[src/rtl/fir_uart_pkg.sv]
// Shared types and constants for the FIR output UART stage.
package fir_uart_pkg;

    localparam int FRAME_BITS       = 10;
    localparam int DATA_BITS        = 8;
    localparam int CLKS_PER_BIT_DEF = 434;

    typedef enum logic [1:0] {
        IDLE  = 2'd0,
        START = 2'd1,
        DATA  = 2'd2,
        STOP  = 2'd3
    } state_e;

endpackage

[src/rtl/fir_uart_if.sv]
// Valid/ready sample bundle from the FIR core into the UART stage.
interface fir_uart_if;
    import fir_uart_pkg::*;

    logic [DATA_BITS-1:0] s_data;
    logic                 s_valid;
    logic                 s_ready;

    modport master (output s_data, output s_valid, input s_ready);
    modport slave  (input s_data, input s_valid, output s_ready);

endinterface

[src/rtl/fir_uart_baud_cnt.sv]
// Bit-time counter: runs 0..CLKS_PER_BIT-1, flags the last count.
module fir_uart_baud_cnt
    import fir_uart_pkg::*;
#(
    parameter int CLKS_PER_BIT = CLKS_PER_BIT_DEF
) (
    input  logic clk,
    input  logic rst,
    input  logic en,
    input  logic clr,
    output logic bit_end
);

    localparam int CW = (CLKS_PER_BIT > 2) ? $clog2(CLKS_PER_BIT) : 1;
    localparam logic [CW-1:0] LAST = CW'(CLKS_PER_BIT - 1);

    logic [CW-1:0] cnt;

    assign bit_end = en && (cnt == LAST);

    always_ff @(posedge clk) begin
        if (rst || clr) begin
            cnt <= '0;
        end else if (en) begin
            cnt <= bit_end ? '0 : cnt + CW'(1);
        end
    end

endmodule

[src/rtl/fir_uart_tx.sv]
// FIR sample -> UART 8N1 transmitter with one-entry holding register.
module fir_uart_tx
    import fir_uart_pkg::*;
#(
    parameter int CLKS_PER_BIT = CLKS_PER_BIT_DEF,
    parameter int DROP_W       = 8
) (
    input  logic              clk,
    input  logic              rst,
    fir_uart_if.slave         s,
    input  logic              drop_clr,
    output logic              tx,
    output logic              busy,
    output logic [DROP_W-1:0] drop_cnt
);

    state_e               state;
    logic [DATA_BITS-1:0] hold;
    logic [DATA_BITS-1:0] shreg;
    logic                 hold_full;
    logic [2:0]           idx;
    logic                 bit_end;
    logic                 baud_en;
    logic                 baud_clr;
    logic                 accept;
    logic                 drop;
    logic                 load;

    assign s.s_ready = !hold_full;
    assign accept    = s.s_valid && !hold_full;
    assign drop      = s.s_valid && hold_full;
    assign busy      = (state != IDLE) || hold_full;
    assign baud_en   = (state != IDLE);
    assign baud_clr  = (state == IDLE);

    // Back-to-back frames: reload on the last stop-bit cycle.
    assign load = hold_full &&
                  ((state == IDLE) || ((state == STOP) && bit_end));

    fir_uart_baud_cnt #(
        .CLKS_PER_BIT(CLKS_PER_BIT)
    ) u_baud (
        .clk    (clk),
        .rst    (rst),
        .en     (baud_en),
        .clr    (baud_clr),
        .bit_end(bit_end)
    );

    always_ff @(posedge clk) begin
        if (rst) begin
            hold_full <= 1'b0;
            hold      <= '0;
        end else if (accept) begin
            hold_full <= 1'b1;
            hold      <= s.s_data;
        end else if (load) begin
            hold_full <= 1'b0;
        end
    end

    always_ff @(posedge clk) begin
        if (rst) begin
            state <= IDLE;
            tx    <= 1'b1;
            shreg <= '0;
            idx   <= '0;
        end else begin
            unique case (state)
                IDLE: begin
                    if (load) begin
                        shreg <= hold;
                        tx    <= 1'b0;
                        state <= START;
                    end
                end
                START: begin
                    if (bit_end) begin
                        tx    <= shreg[0];
                        shreg <= shreg >> 1;
                        idx   <= '0;
                        state <= DATA;
                    end
                end
                DATA: begin
                    if (bit_end) begin
                        if (idx == 3'd7) begin
                            tx    <= 1'b1;
                            state <= STOP;
                        end else begin
                            tx    <= shreg[0];
                            shreg <= shreg >> 1;
                            idx   <= idx + 3'd1;
                        end
                    end
                end
                STOP: begin
                    if (bit_end) begin
                        if (load) begin
                            shreg <= hold;
                            tx    <= 1'b0;
                            state <= START;
                        end else begin
                            state <= IDLE;
                        end
                    end
                end
                default: state <= IDLE;
            endcase
        end
    end

    // Clear wins over the old value, but a same-cycle drop still counts.
    always_ff @(posedge clk) begin
        if (rst) begin
            drop_cnt <= '0;
        end else if (drop_clr) begin
            drop_cnt <= drop ? DROP_W'(1) : '0;
        end else if (drop && (drop_cnt != '1)) begin
            drop_cnt <= drop_cnt + DROP_W'(1);
        end
    end

endmodule

[src/flat_wrapper.sv]
// flat-port wrapper written by rule: the top's interface ports become plain ports
module fir_uart_tx_flat import fir_uart_pkg::*;
#(
    parameter int CLKS_PER_BIT = CLKS_PER_BIT_DEF,
    parameter int DROP_W       = 8
)
  (clk, rst, drop_clr, tx, busy, drop_cnt, s_s_data, s_s_valid, s_s_ready);
  fir_uart_if s_i ();
  input  logic clk;
  input  logic rst;
  input  logic drop_clr;
  output logic tx;
  output logic busy;
  output logic [DROP_W-1:0] drop_cnt;
  input wire logic [$bits(s_i.s_data)-1:0] s_s_data;
  input wire logic [$bits(s_i.s_valid)-1:0] s_s_valid;
  output wire logic [$bits(s_i.s_ready)-1:0] s_s_ready;
  assign s_i.s_data = s_s_data;
  assign s_i.s_valid = s_s_valid;
  assign s_s_ready = s_i.s_ready;
  fir_uart_tx #(.CLKS_PER_BIT(CLKS_PER_BIT), .DROP_W(DROP_W)) u_core (.clk(clk), .rst(rst), .s(s_i), .drop_clr(drop_clr), .tx(tx), .busy(busy), .drop_cnt(drop_cnt));
endmodule
[config.mk]
export PLATFORM = asap7
export DESIGN_NAME = fir_uart_tx_flat
export DESIGN_NICKNAME = d
export VERILOG_FILES = /design/src/rtl/fir_uart_pkg.sv /design/src/rtl/fir_uart_if.sv /design/src/rtl/fir_uart_baud_cnt.sv /design/src/rtl/fir_uart_tx.sv /design/src/flat_wrapper.sv
export SDC_FILE = /design/constraint.sdc
export NUM_CORES = 1
export LEC_CHECK = 0
export BUFFER_PORTS_ARGS = -buffer_cell BUFx4_ASAP7_75t_R
export CAP_MARGIN = 20
export CORE_MARGIN = 1.2
export CORE_UTILIZATION = 52
export CORNER = TC
export DETAILED_ROUTE_END_ITERATION = 8
export GPL_ROUTABILITY_DRIVEN = 0
export PLACE_DENSITY = 0.75
export SLEW_MARGIN = 25
export SYNTH_ARGS = -nofsm -noshare
export SYNTH_HDL_FRONTEND = slang
export SYNTH_HIERARCHICAL = 1
export SYNTH_MINIMUM_KEEP_SIZE = 0
export SYNTH_SLANG_ARGS = --single-unit
[constraint.sdc]
# times in ps, capacitances in fF
create_clock -name clk -period 410 [get_ports clk]
set_input_delay 82 -clock clk [delete_from_list [all_inputs] [get_ports clk]]
set_output_delay 82 -clock clk [all_outputs]
set_load 1 [all_outputs]
==> impl_metrics.py, run 1 <==
metrics = {
    "outcome": {
        "status": "finished, final reports clean",
    },
    "detailed_routing": {
        "dr_wl_m4_um": 30,
        "highest_layer": "M5",
        "dr.pass1.iters": 3,
        "antenna_left": 0,
        "routed_wl_um": 432,
        "m2_length_um": 210,
        "wl_m3_um": 184,
        "drc": 0,
        "first_iter_violations": 20,
        "drt-wirelength-per-cell_um": 1.45,
        "via_count": 1882,
        "via_per_inst": 6.32,
    },
    "cells_and_area": {
        "n_antenna_cell": 0,
        "fin_nets": 257,
        "fill_cells": 272,
        "final_area_um2": 32.6,
        "area.growth.synth_to_final_pct": 13.4,
        "layout_commonest_cell": "DFFHQNx1",
        "final_cell_mix": "DFFHQNx1 (40), INVx1 (30), BUFx4 (22), NAND2x1 (22), OA211x2 (18)",
        "multi_input_area_um2": 15.0,
        "layout.area.seq_um2": 11.7,
        "layout-drive-gt1-share_pct": 38.2,
    },
    "global_route": {
        "grt_pass1_vias": 1740,
        "grt_usage_pct": 5.73,
        "grt_overflow": 0,
        "grt_pass1_wl_um": 744,
        "grt_max_degree": 18,
    },
    "yosys": {
        "syn-instance-count": 220,
        "ys_seq_area_share_pct": 40.6,
        "ys_types": 32,
        "yosys_register_bits": 40,
        "yosysWarnings": 34,
        "synth_fp_nets": 232,
        "synth_area_um2": 28.7,
        "async_reset_ff_share_pct": 0,
        "ys.flop_type": "DFFHQNx1",
        "syn_area_per_cell_um2": 0.130,
    },
    "die": {
        "die-area_um2": 96.6,
        "start_util_pct": 55.7,
        "die_height_um": 9.83,
        "coreArea_um2": 51.6,
        "io_pins": 23,
        "fp.dieW_um": 9.83,
        "row_count": 26,
    },
    "place": {
        "preCtsSetupSlack_ps": 85.7,
        "io_buffers": 22,
        "hpwl_um": 311,
        "postPlaceCellArea_um2": 31.9,
    },
    "clock_network": {
        "cts_tree": "built",
        "clk_latency_ps": 53,
        "cts.sinks": 40,
        "path_clk_slew_ps": 36,
        "postCtsSetupRepairBufs": 0,
        "cts_resized": 0,
        "postCtsHoldBufs": 0,
        "cts_made_buffers": 5,
        "htree_levels": 2,
        "clockBufferDepth": 2,
        "cts-root-buf": "BUFx2",
    },
    "setup_path": {
        "end_kind": "register",
        "cp_slowest_stage_delay_ps": 81,
        "worstReg2RegStart": "u_core/u_baud/cnt[0]$_SDFFE_PP0P_",
        "r2r_slack_ps": 78,
        "cp.arrival_ps": 383,
        "cp-startpoint": "u_core/u_baud/cnt[0]$_SDFFE_PP0P_",
        "path_cells": "INVx1 > AND5x1 > AND2x2 > OA21x2 > OA211x2 > OA211x2 > OA21x2",
        "critPathMaxFanout": 16,
        "critPathCapture": "u_core/shreg[5]$_SDFFE_PP0P_",
        "crit_required_ps": 461,
        "crit_path_start_kind": "register",
        "reg2reg_to": "u_core/shreg[5]$_SDFFE_PP0P_",
        "critPathKind": "register to register",
        "slowest_stage": "DFFHQNx1",
        "reg2reg_depth": 7,
    },
    "timing": {
        "worst_pin_slew_ps": 155,
        "hold_viol_final": 0,
        "setup_viol": 0,
        "worst_slack_ps": 78.2,
        "min_period_ps": 332,
        "fmax_mhz": 3010,
        "post-route-period-util_pct": 80.9,
        "drv_slew": 0,
        "max-slew-margin-rel_pct": 51.5,
        "rsz0062_at_grt": "no",
        "fin_skew_ps": 4.94,
        "setup_tns_ps": 0,
        "hold_ws_ps": 50.0,
    },
    "power_and_ir_drop": {
        "cellPowerDensity_nw_per_um2": 6500,
        "ir_drop_v": 0.00142,
        "leakagePower_nw": 29.8,
    },
    "run": {
        "cap_violations": 0,
    },
    "min_path": {
        "holdCritPathClass": "input port to register",
    },
}
-- report_power, final --
group / switching (mW) / total (mW) / internal (mW)
Clock: 0.0361 / 0.0578 / 0.0216
Combinational: 0.0146 / 0.0296 / 0.0150
Sequential: 0.00381 / 0.124 / 0.120
Total: 0.0545 / 0.212 / 0.157
-- final cells by class --
class,count,share of cell area (%)
clock buffer,8,1.93
inverter,31,4.21
multi-input combinational,143,45.9
sequential,40,35.8
tap,52,4.66
timing repair buffer,24,7.43
-- state kept, by name, summed over array words and instances (netlist names) --
name               flops
u_core/shreg           8
u_core/hold            8
u_core/u_baud/cnt      9
u_core/state           2
u_core/drop_cnt        8
u_core/tx              1
u_core/idx             3
u_core/hold_full       1
-- worst min path at each step --
stage	startpoint	end	slack, ps	depth (start not counted)
2_1_floorplan	u_core/idx[2]$_SDFFE_PP0P_	u_core/idx[1]$_SDFFE_PP0P_	56	1
3_3_place_gp	u_core/idx[2]$_SDFFE_PP0P_	u_core/idx[1]$_SDFFE_PP0P_	59	1
3_5_place_dp	u_core/idx[2]$_SDFFE_PP0P_	u_core/idx[1]$_SDFFE_PP0P_	60	1
4_1_cts	rst	u_core/hold_full$_SDFFE_PP0P_	48	2
5_1_grt	rst	u_core/hold_full$_SDFFE_PP0P_	46	2
6_report	rst	u_core/hold_full$_SDFFE_PP0P_	50	2
-- cells by family (layout without fill, tap and decap cells) --
group	after synthesis	after routing	synth area share, %
AND/OR/NAND/NOR	82	82	26.7
buffers and inverters	37	63	7.26
XOR/XNOR	9	9	5.08
flip-flops	40	40	40.6
AO/OA/AOI/OAI	52	52	20.4
-- critical path: cells and delay by family (launching register included) --
family          cells  cell delay, ps
compound gates      4             168
flops               1              81
simple gates        2              60
buf+inv             1              19
-- metrics by stage --
stage                     cells  power (mW)  util, %
final                       298       0.212     63.2
after global placement      290       0.159     61.9
after CTS                   298       0.213     63.2
after floorplan             220       0.154        -
after detailed placement    290       0.159     61.9
after global routing        298       0.218     63.2
-- synthesized netlist by cell type (4+ instances only) --
library cell  instances  share of area [%]
OR2x2                 4                1.2
AOI21x1               4                1.6
OAI21x1               5                2.0
AND2x2                9                2.7
NAND2x1              22                6.7
AO21x1                5                1.5
NOR2x1               13                4.0
OR4x1                 5                1.8
OA21x2               17                6.0
OA211x2              18                7.3
INVx1                30                4.6
OR3x1                 9                2.7
AND3x1               10                3.0
XNOR2x2               5                2.8
DFFHQNx1             40                 41
-- per-layer routing --
metal / vias up / global-route usage, %
M7: - / 0
M6: 0 / 0
M5: 0 / 1.76
M4: 13 / 2.19
M3: 73 / 9.66
M2: 1005 / 14.5
M1: 791 / -
No activity file was read; power rests on OpenSTA's default activity.
==> inputs of run 2 (changes only) <==
clock period = 339 ps   (was 410 ps; I/O delays follow)
==> run 2 against run 1 <==
Sequential power rose by 21%. Critical path depth did not move. Combinational power rose by 21%. Cell area rose by 0.94%. Clock-buffer cell count fell by 1. Clock power rose by 26%. Wire length fell by 1.9%. Register-to-register slack got worse by 52 ps. First-iteration DRC count rose by 140%. Worst hold slack got worse by 17 ps. Cell count rose by 1.0%. Non-clock buffer count rose by 3. Critical path type unchanged. Critical endpoint is now u_core/shreg[3]$_SDFFE_PP0P_. Largest power group unchanged.
==> impl_metrics.py, run 2 (synthesis results as in run 1) <==
metrics = {
    "outcome": {
        "status": "finished, final reports clean",
    },
    "clock_network": {
        "cts.sinks": 40,
        "path_clk_slew_ps": 37,
        "postCtsHoldBufs": 0,
        "cts_made_buffers": 5,
        "clockBufferDepth": 2,
        "cts_tree": "built",
        "cts_resized": 0,
        "clk_latency_ps": 53,
        "htree_levels": 2,
        "cts-root-buf": "BUFx2",
        "postCtsSetupRepairBufs": 0,
    },
    "setup_path": {
        "path_buf_inv": 0,
        "critPathKind": "register to register",
        "cp_slowest_stage_delay_ps": 62,
        "reg2reg_depth": 7,
        "path_cells": "NAND2x1 > AND5x1 > AND2x2 > OA21x2 > OA211x2 > OA211x2 > OA21x2",
        "worstReg2RegStart": "u_core/state[0]$_SDFFE_PP0P_",
        "critPathMaxFanout": 16,
        "crit_required_ps": 380,
        "critPathTopFamily": "compound AO/OA/AOI/OAI gates",
        "end_kind": "register",
        "r2r_slack_ps": 26,
        "slowest_stage": "DFFHQNx1",
        "cp.arrival_ps": 354,
        "crit_path_start_kind": "register",
        "reg2reg_to": "u_core/shreg[3]$_SDFFE_PP0P_",
    },
    "die": {
        "row_count": 26,
        "die-area_um2": 96.6,
        "start_util_pct": 55.7,
        "fp.dieW_um": 9.83,
        "coreArea_um2": 51.6,
        "die_height_um": 9.83,
        "io_pins": 23,
    },
    "detailed_routing": {
        "antenna_left": 0,
        "first_iter_violations": 47,
        "via_count": 1876,
        "via_per_inst": 6.23,
        "drt-wirelength-per-cell_um": 1.41,
        "routed_wl_um": 424,
        "dr.pass1.iters": 2,
        "drc": 0,
    },
    "global_route": {
        "grt_usage_pct": 5.61,
        "grt_pass1_vias": 1760,
        "grt_pass1_wl_um": 724,
        "grt_max_degree": 18,
        "grt_overflow": 0,
    },
    "cells_and_area": {
        "regMostFlops": "u_core/u_baud/cnt",
        "layout_commonest_cell": "DFFHQNx1",
        "fin_nets": 260,
        "final_cell_mix": "DFFHQNx1 (40), INVx1 (30), BUFx4 (22), NAND2x1 (22), OA211x2 (18)",
        "area.growth.synth_to_final_pct": 14.5,
        "n_antenna_cell": 0,
        "layout-drive-gt1-share_pct": 39.0,
        "largest_reg_flops": 9,
    },
    "power_and_ir_drop": {
        "leakagePower_nw": 30.5,
        "cellPowerDensity_nw_per_um2": 7880,
        "ir_drop_v": 0.00181,
    },
    "min_path": {
        "whs_endpoint": "u_core/hold_full$_SDFFE_PP0P_",
        "hold_depth": 2,
        "holdCritPathClass": "input port to register",
        "hold_start": "rst",
    },
    "timing": {
        "drv_slew": 0,
        "worst_slack_ps": 25.7,
        "min_period_ps": 313,
        "fin_skew_ps": 5.51,
        "worst_pin_slew_ps": 151,
        "setup_viol": 0,
        "rsz0062_at_grt": "no",
        "max-slew-margin-rel_pct": 52.8,
        "post-route-period-util_pct": 92.4,
        "fmax_mhz": 3190,
        "hold_viol_final": 0,
        "setup_tns_ps": 0,
    },
    "run": {
        "cap_violations": 0,
    },
    "place": {
        "io_buffers": 22,
        "preCtsSetupSlack_ps": 29.3,
        "hpwl_um": 321,
    },
}
[run 2: cell types whose count changed in the layout (fill, tap and decap cells not counted)]
cell    before  now
BUFx3        2    5
BUFx2        7    5
BUFx4f       1    2
INVx3        0    1
[run 2: area by class of cell]
cell class / count / area (µm²)
fillers: 316 / 18.7
multi-input cells: 143 / 15.0
clock inverters: 1 / 0.0729
clock buffers: 7 / 0.598
well taps: 52 / 1.52
flip-flops and latches: 40 / 11.7
inverters: 31 / 1.37
repair buffers: 27 / 2.68
[run 2: power breakdown]
part	switching (mW)	internal, mW	total (mW)
registers	0.00457	0.146	0.150
logic	0.0176	0.0182	0.0358
clock network	0.0459	0.0270	0.0729
[run 2: per-stage QoR]
stage / total power [mW] / instances / hold slack [ps] / util (%) / area [µm²]
floorplan: 0.186 / 220 / 56.4 / - / 28.8
global placement: 0.192 / 293 / 58.7 / 62.4 / 32.2
detailed placement: 0.192 / 293 / 59.1 / 62.4 / 32.2
CTS: 0.261 / 301 / 31.3 / 63.7 / 32.9
global route: 0.267 / 301 / 30.1 / 63.7 / 32.9
finish: 0.259 / 301 / 33.3 / 63.7 / 32.9
[run 2: worst max-delay path by stage]
stage | from | cells past startpoint | to
floorplan | u_core/state[1]$_SDFFE_PP0P_ | 9 | u_core/shreg[3]$_SDFFE_PP0P_
global placement | u_core/state[0]$_SDFFE_PP0P_ | 7 | u_core/shreg[4]$_SDFFE_PP0P_
detailed placement | u_core/state[0]$_SDFFE_PP0P_ | 7 | u_core/shreg[5]$_SDFFE_PP0P_
CTS | u_core/state[0]$_SDFFE_PP0P_ | 7 | u_core/shreg[3]$_SDFFE_PP0P_
global route | u_core/state[0]$_SDFFE_PP0P_ | 7 | u_core/shreg[7]$_SDFFE_PP0P_
finish | u_core/state[0]$_SDFFE_PP0P_ | 7 | u_core/shreg[3]$_SDFFE_PP0P_
[run 2: per-layer routing]
layer  routed length, µm  vias up  track usage [%]
M2                   202      988             14.1
M1                     -      797                -
M7                     0        -                0
M3                   180       77             9.31
M6                     0        0                0
M5                    10        0             1.93
M4                    31       14             2.32
==> inputs of run 3 (changes only) <==
CORE_UTILIZATION = 30   (was 52)
PLACE_DENSITY = 0.5   (was 0.75)
SKIP_CTS_REPAIR_TIMING = 1   (was default)
==> run 3 against run 2 <==
Utilization decreased by 27 points. Critical endpoint is now u_core/shreg[5]$_SDFFE_PP0P_. Global-route usage decreased by 1.6 points. Fmax decreased by 2.0%. Highest routed layer unchanged. Cell area increased by 2.3%. Sequential share of layout area decreased by 0.79 points. Clock power increased by 25%. Critical path type unchanged.
==> impl_metrics.py, run 3 (synthesis results as in run 1) <==
metrics = {
    "timing": {
        "rsz0062_at_grt": "no",
        "hold_viol_final": 0,
        "worst_pin_slew_ps": 158,
        "drv_slew": 0,
        "fin_skew_ps": 4.44,
        "min_period_ps": 320,
        "fmax_mhz": 3130,
        "max-slew-margin-rel_pct": 50.7,
        "setup_tns_ps": 0,
        "setup_viol": 0,
        "post-route-period-util_pct": 94.3,
    },
    "die": {
        "fp.dieW_um": 12.2,
        "die-area_um2": 148,
        "row_count": 35,
        "io_pins": 23,
        "die_height_um": 12.2,
        "coreArea_um2": 91.9,
        "start_util_pct": 31.3,
    },
    "power_and_ir_drop": {
        "p_total_uw": 277,
        "p_comb_share_pct": 13.0,
        "clkPwrFrac_pct": 32.8,
        "pwr-share-seq_pct": 54.1,
        "ir_drop_v": 0.00181,
        "leakagePower_nw": 30.9,
        "power.switching_uw": 68.3,
        "cellPowerDensity_nw_per_um2": 8240,
        "intPower_uw": 209,
        "swShare_pct": 24.7,
    },
    "setup_path": {
        "critPathKind": "register to register",
        "slowest_stage": "DFFHQNx1",
        "worstReg2RegStart": "u_core/u_baud/cnt[4]$_SDFFE_PP0P_",
        "crit_required_ps": 392,
        "end_kind": "register",
        "cp_slowest_stage_delay_ps": 73,
        "path_cells": "NOR2x1 > AND5x1 > AND2x2 > OA21x2 > OA211x2 > OA211x2 > OA21x2",
        "critPathMaxFanout": 16,
        "cp.arrival_ps": 373,
        "cp-startpoint": "u_core/u_baud/cnt[4]$_SDFFE_PP0P_",
        "crit_path_start_kind": "register",
    },
    "place": {
        "io_buffers": 22,
        "dp.cells": 311,
        "hpwl_um": 350,
    },
    "clock_network": {
        "htree_levels": 2,
        "cts.sinks": 40,
        "path_clk_slew_ps": 37,
        "clk_latency_ps": 54,
        "cts_tree": "built",
        "cts_made_buffers": 5,
        "clockBufferDepth": 2,
        "cts-root-buf": "BUFx2",
    },
    "cells_and_area": {
        "area.growth.synth_to_final_pct": 17.1,
        "layout-drive-gt1-share_pct": 39.0,
        "layout.area.seq_um2": 11.7,
        "final_cell_mix": "DFFHQNx1 (40), INVx1 (30), BUFx4 (22), NAND2x1 (22), OA211x2 (18)",
        "fin_nets": 260,
        "final_util_pct": 36.6,
        "layout_commonest_cell": "DFFHQNx1",
        "multi_input_area_um2": 15.0,
        "largest_reg_flops": 9,
        "regMostFlops": "u_core/u_baud/cnt",
        "n_antenna_cell": 0,
        "fill_cells": 464,
        "layoutNonFillerInstCount": 319,
    },
    "detailed_routing": {
        "wl_m3_um": 192,
        "first_iter_violations": 55,
        "via_per_inst": 5.81,
        "antenna_left": 0,
        "via_count": 1852,
        "drt-wirelength-per-cell_um": 1.47,
        "dr.pass1.iters": 2,
        "drc": 0,
        "m2_length_um": 241,
        "dr_wl_m4_um": 21,
        "routed_wl_um": 468,
    },
    "global_route": {
        "grt_pass1_wl_um": 777,
        "grt_pass1_vias": 1748,
        "grt_usage_pct": 3.98,
        "grt_max_degree": 18,
        "grt_overflow": 0,
    },
    "outcome": {
        "status": "finished, final reports clean",
    },
    "run": {
        "cap_violations": 0,
    },
    "min_path": {
        "hold_start": "rst",
        "holdCritPathClass": "input port to register",
    },
}
run 3: worst max-delay path: cells and delay by family (launching register included):
kind	cells	cell delay (ps)
and+or+nand+nor	3	74
AOI/OAI and AO/OA	4	169
DFF	1	73
run 3: routing by layer:
layer  vias up  part of all wire [%]  GRT usage [%]
M2         981                    51           10.1
M4          17                   4.5           1.54
M5           0                   3.0           1.29
M3          57                    41           6.67
M6           0                     0              0
M1         797                     -              -
M7           -                     0              0
run 3: power groups by stage:
stage               clock, mW  combinational [mW]  sequential [mW]
floorplan                   0              0.0303            0.156
global placement            0              0.0365            0.156
detailed placement          0              0.0365            0.156
CTS                    0.0929              0.0365            0.150
global route           0.0964              0.0386            0.150
finish                 0.0909              0.0362            0.150
run 3: metrics by stage:
step / hold slack, ps / area, µm² / setup slack (ps)
floorplan: 56.4 / 28.8 / 3.68
global placement: 58.8 / 32.7 / 28.8
detailed placement: 59.4 / 32.7 / 25.5
CTS: 35.3 / 33.6 / 20.6
global route: 33.5 / 33.6 / 8.45
finish: 37.5 / 33.6 / 19.2
run 3: worst paths after layout:
| path | slack [ps] | cells after the start | endpoint |
|---|---|---|---|
| setup / recovery | 19 | 7 | u_core/shreg[5]$_SDFFE_PP0P_ |
| hold / removal | 38 | 2 | u_core/hold_full$_SDFFE_PP0P_ |
| setup reg to reg | 19 | 7 | u_core/shreg[5]$_SDFFE_PP0P_ |
| hold reg to reg | 58 | 1 | u_core/idx[1]$_SDFFE_PP0P_ |
run 3: area by class of cell:
class	instances	area share, %
clock buffers	8	2.65
multi-input cells	143	44.5
well taps	70	6.07
inverters	31	4.08
flip-flops and latches	40	34.7
repair buffers	27	7.98
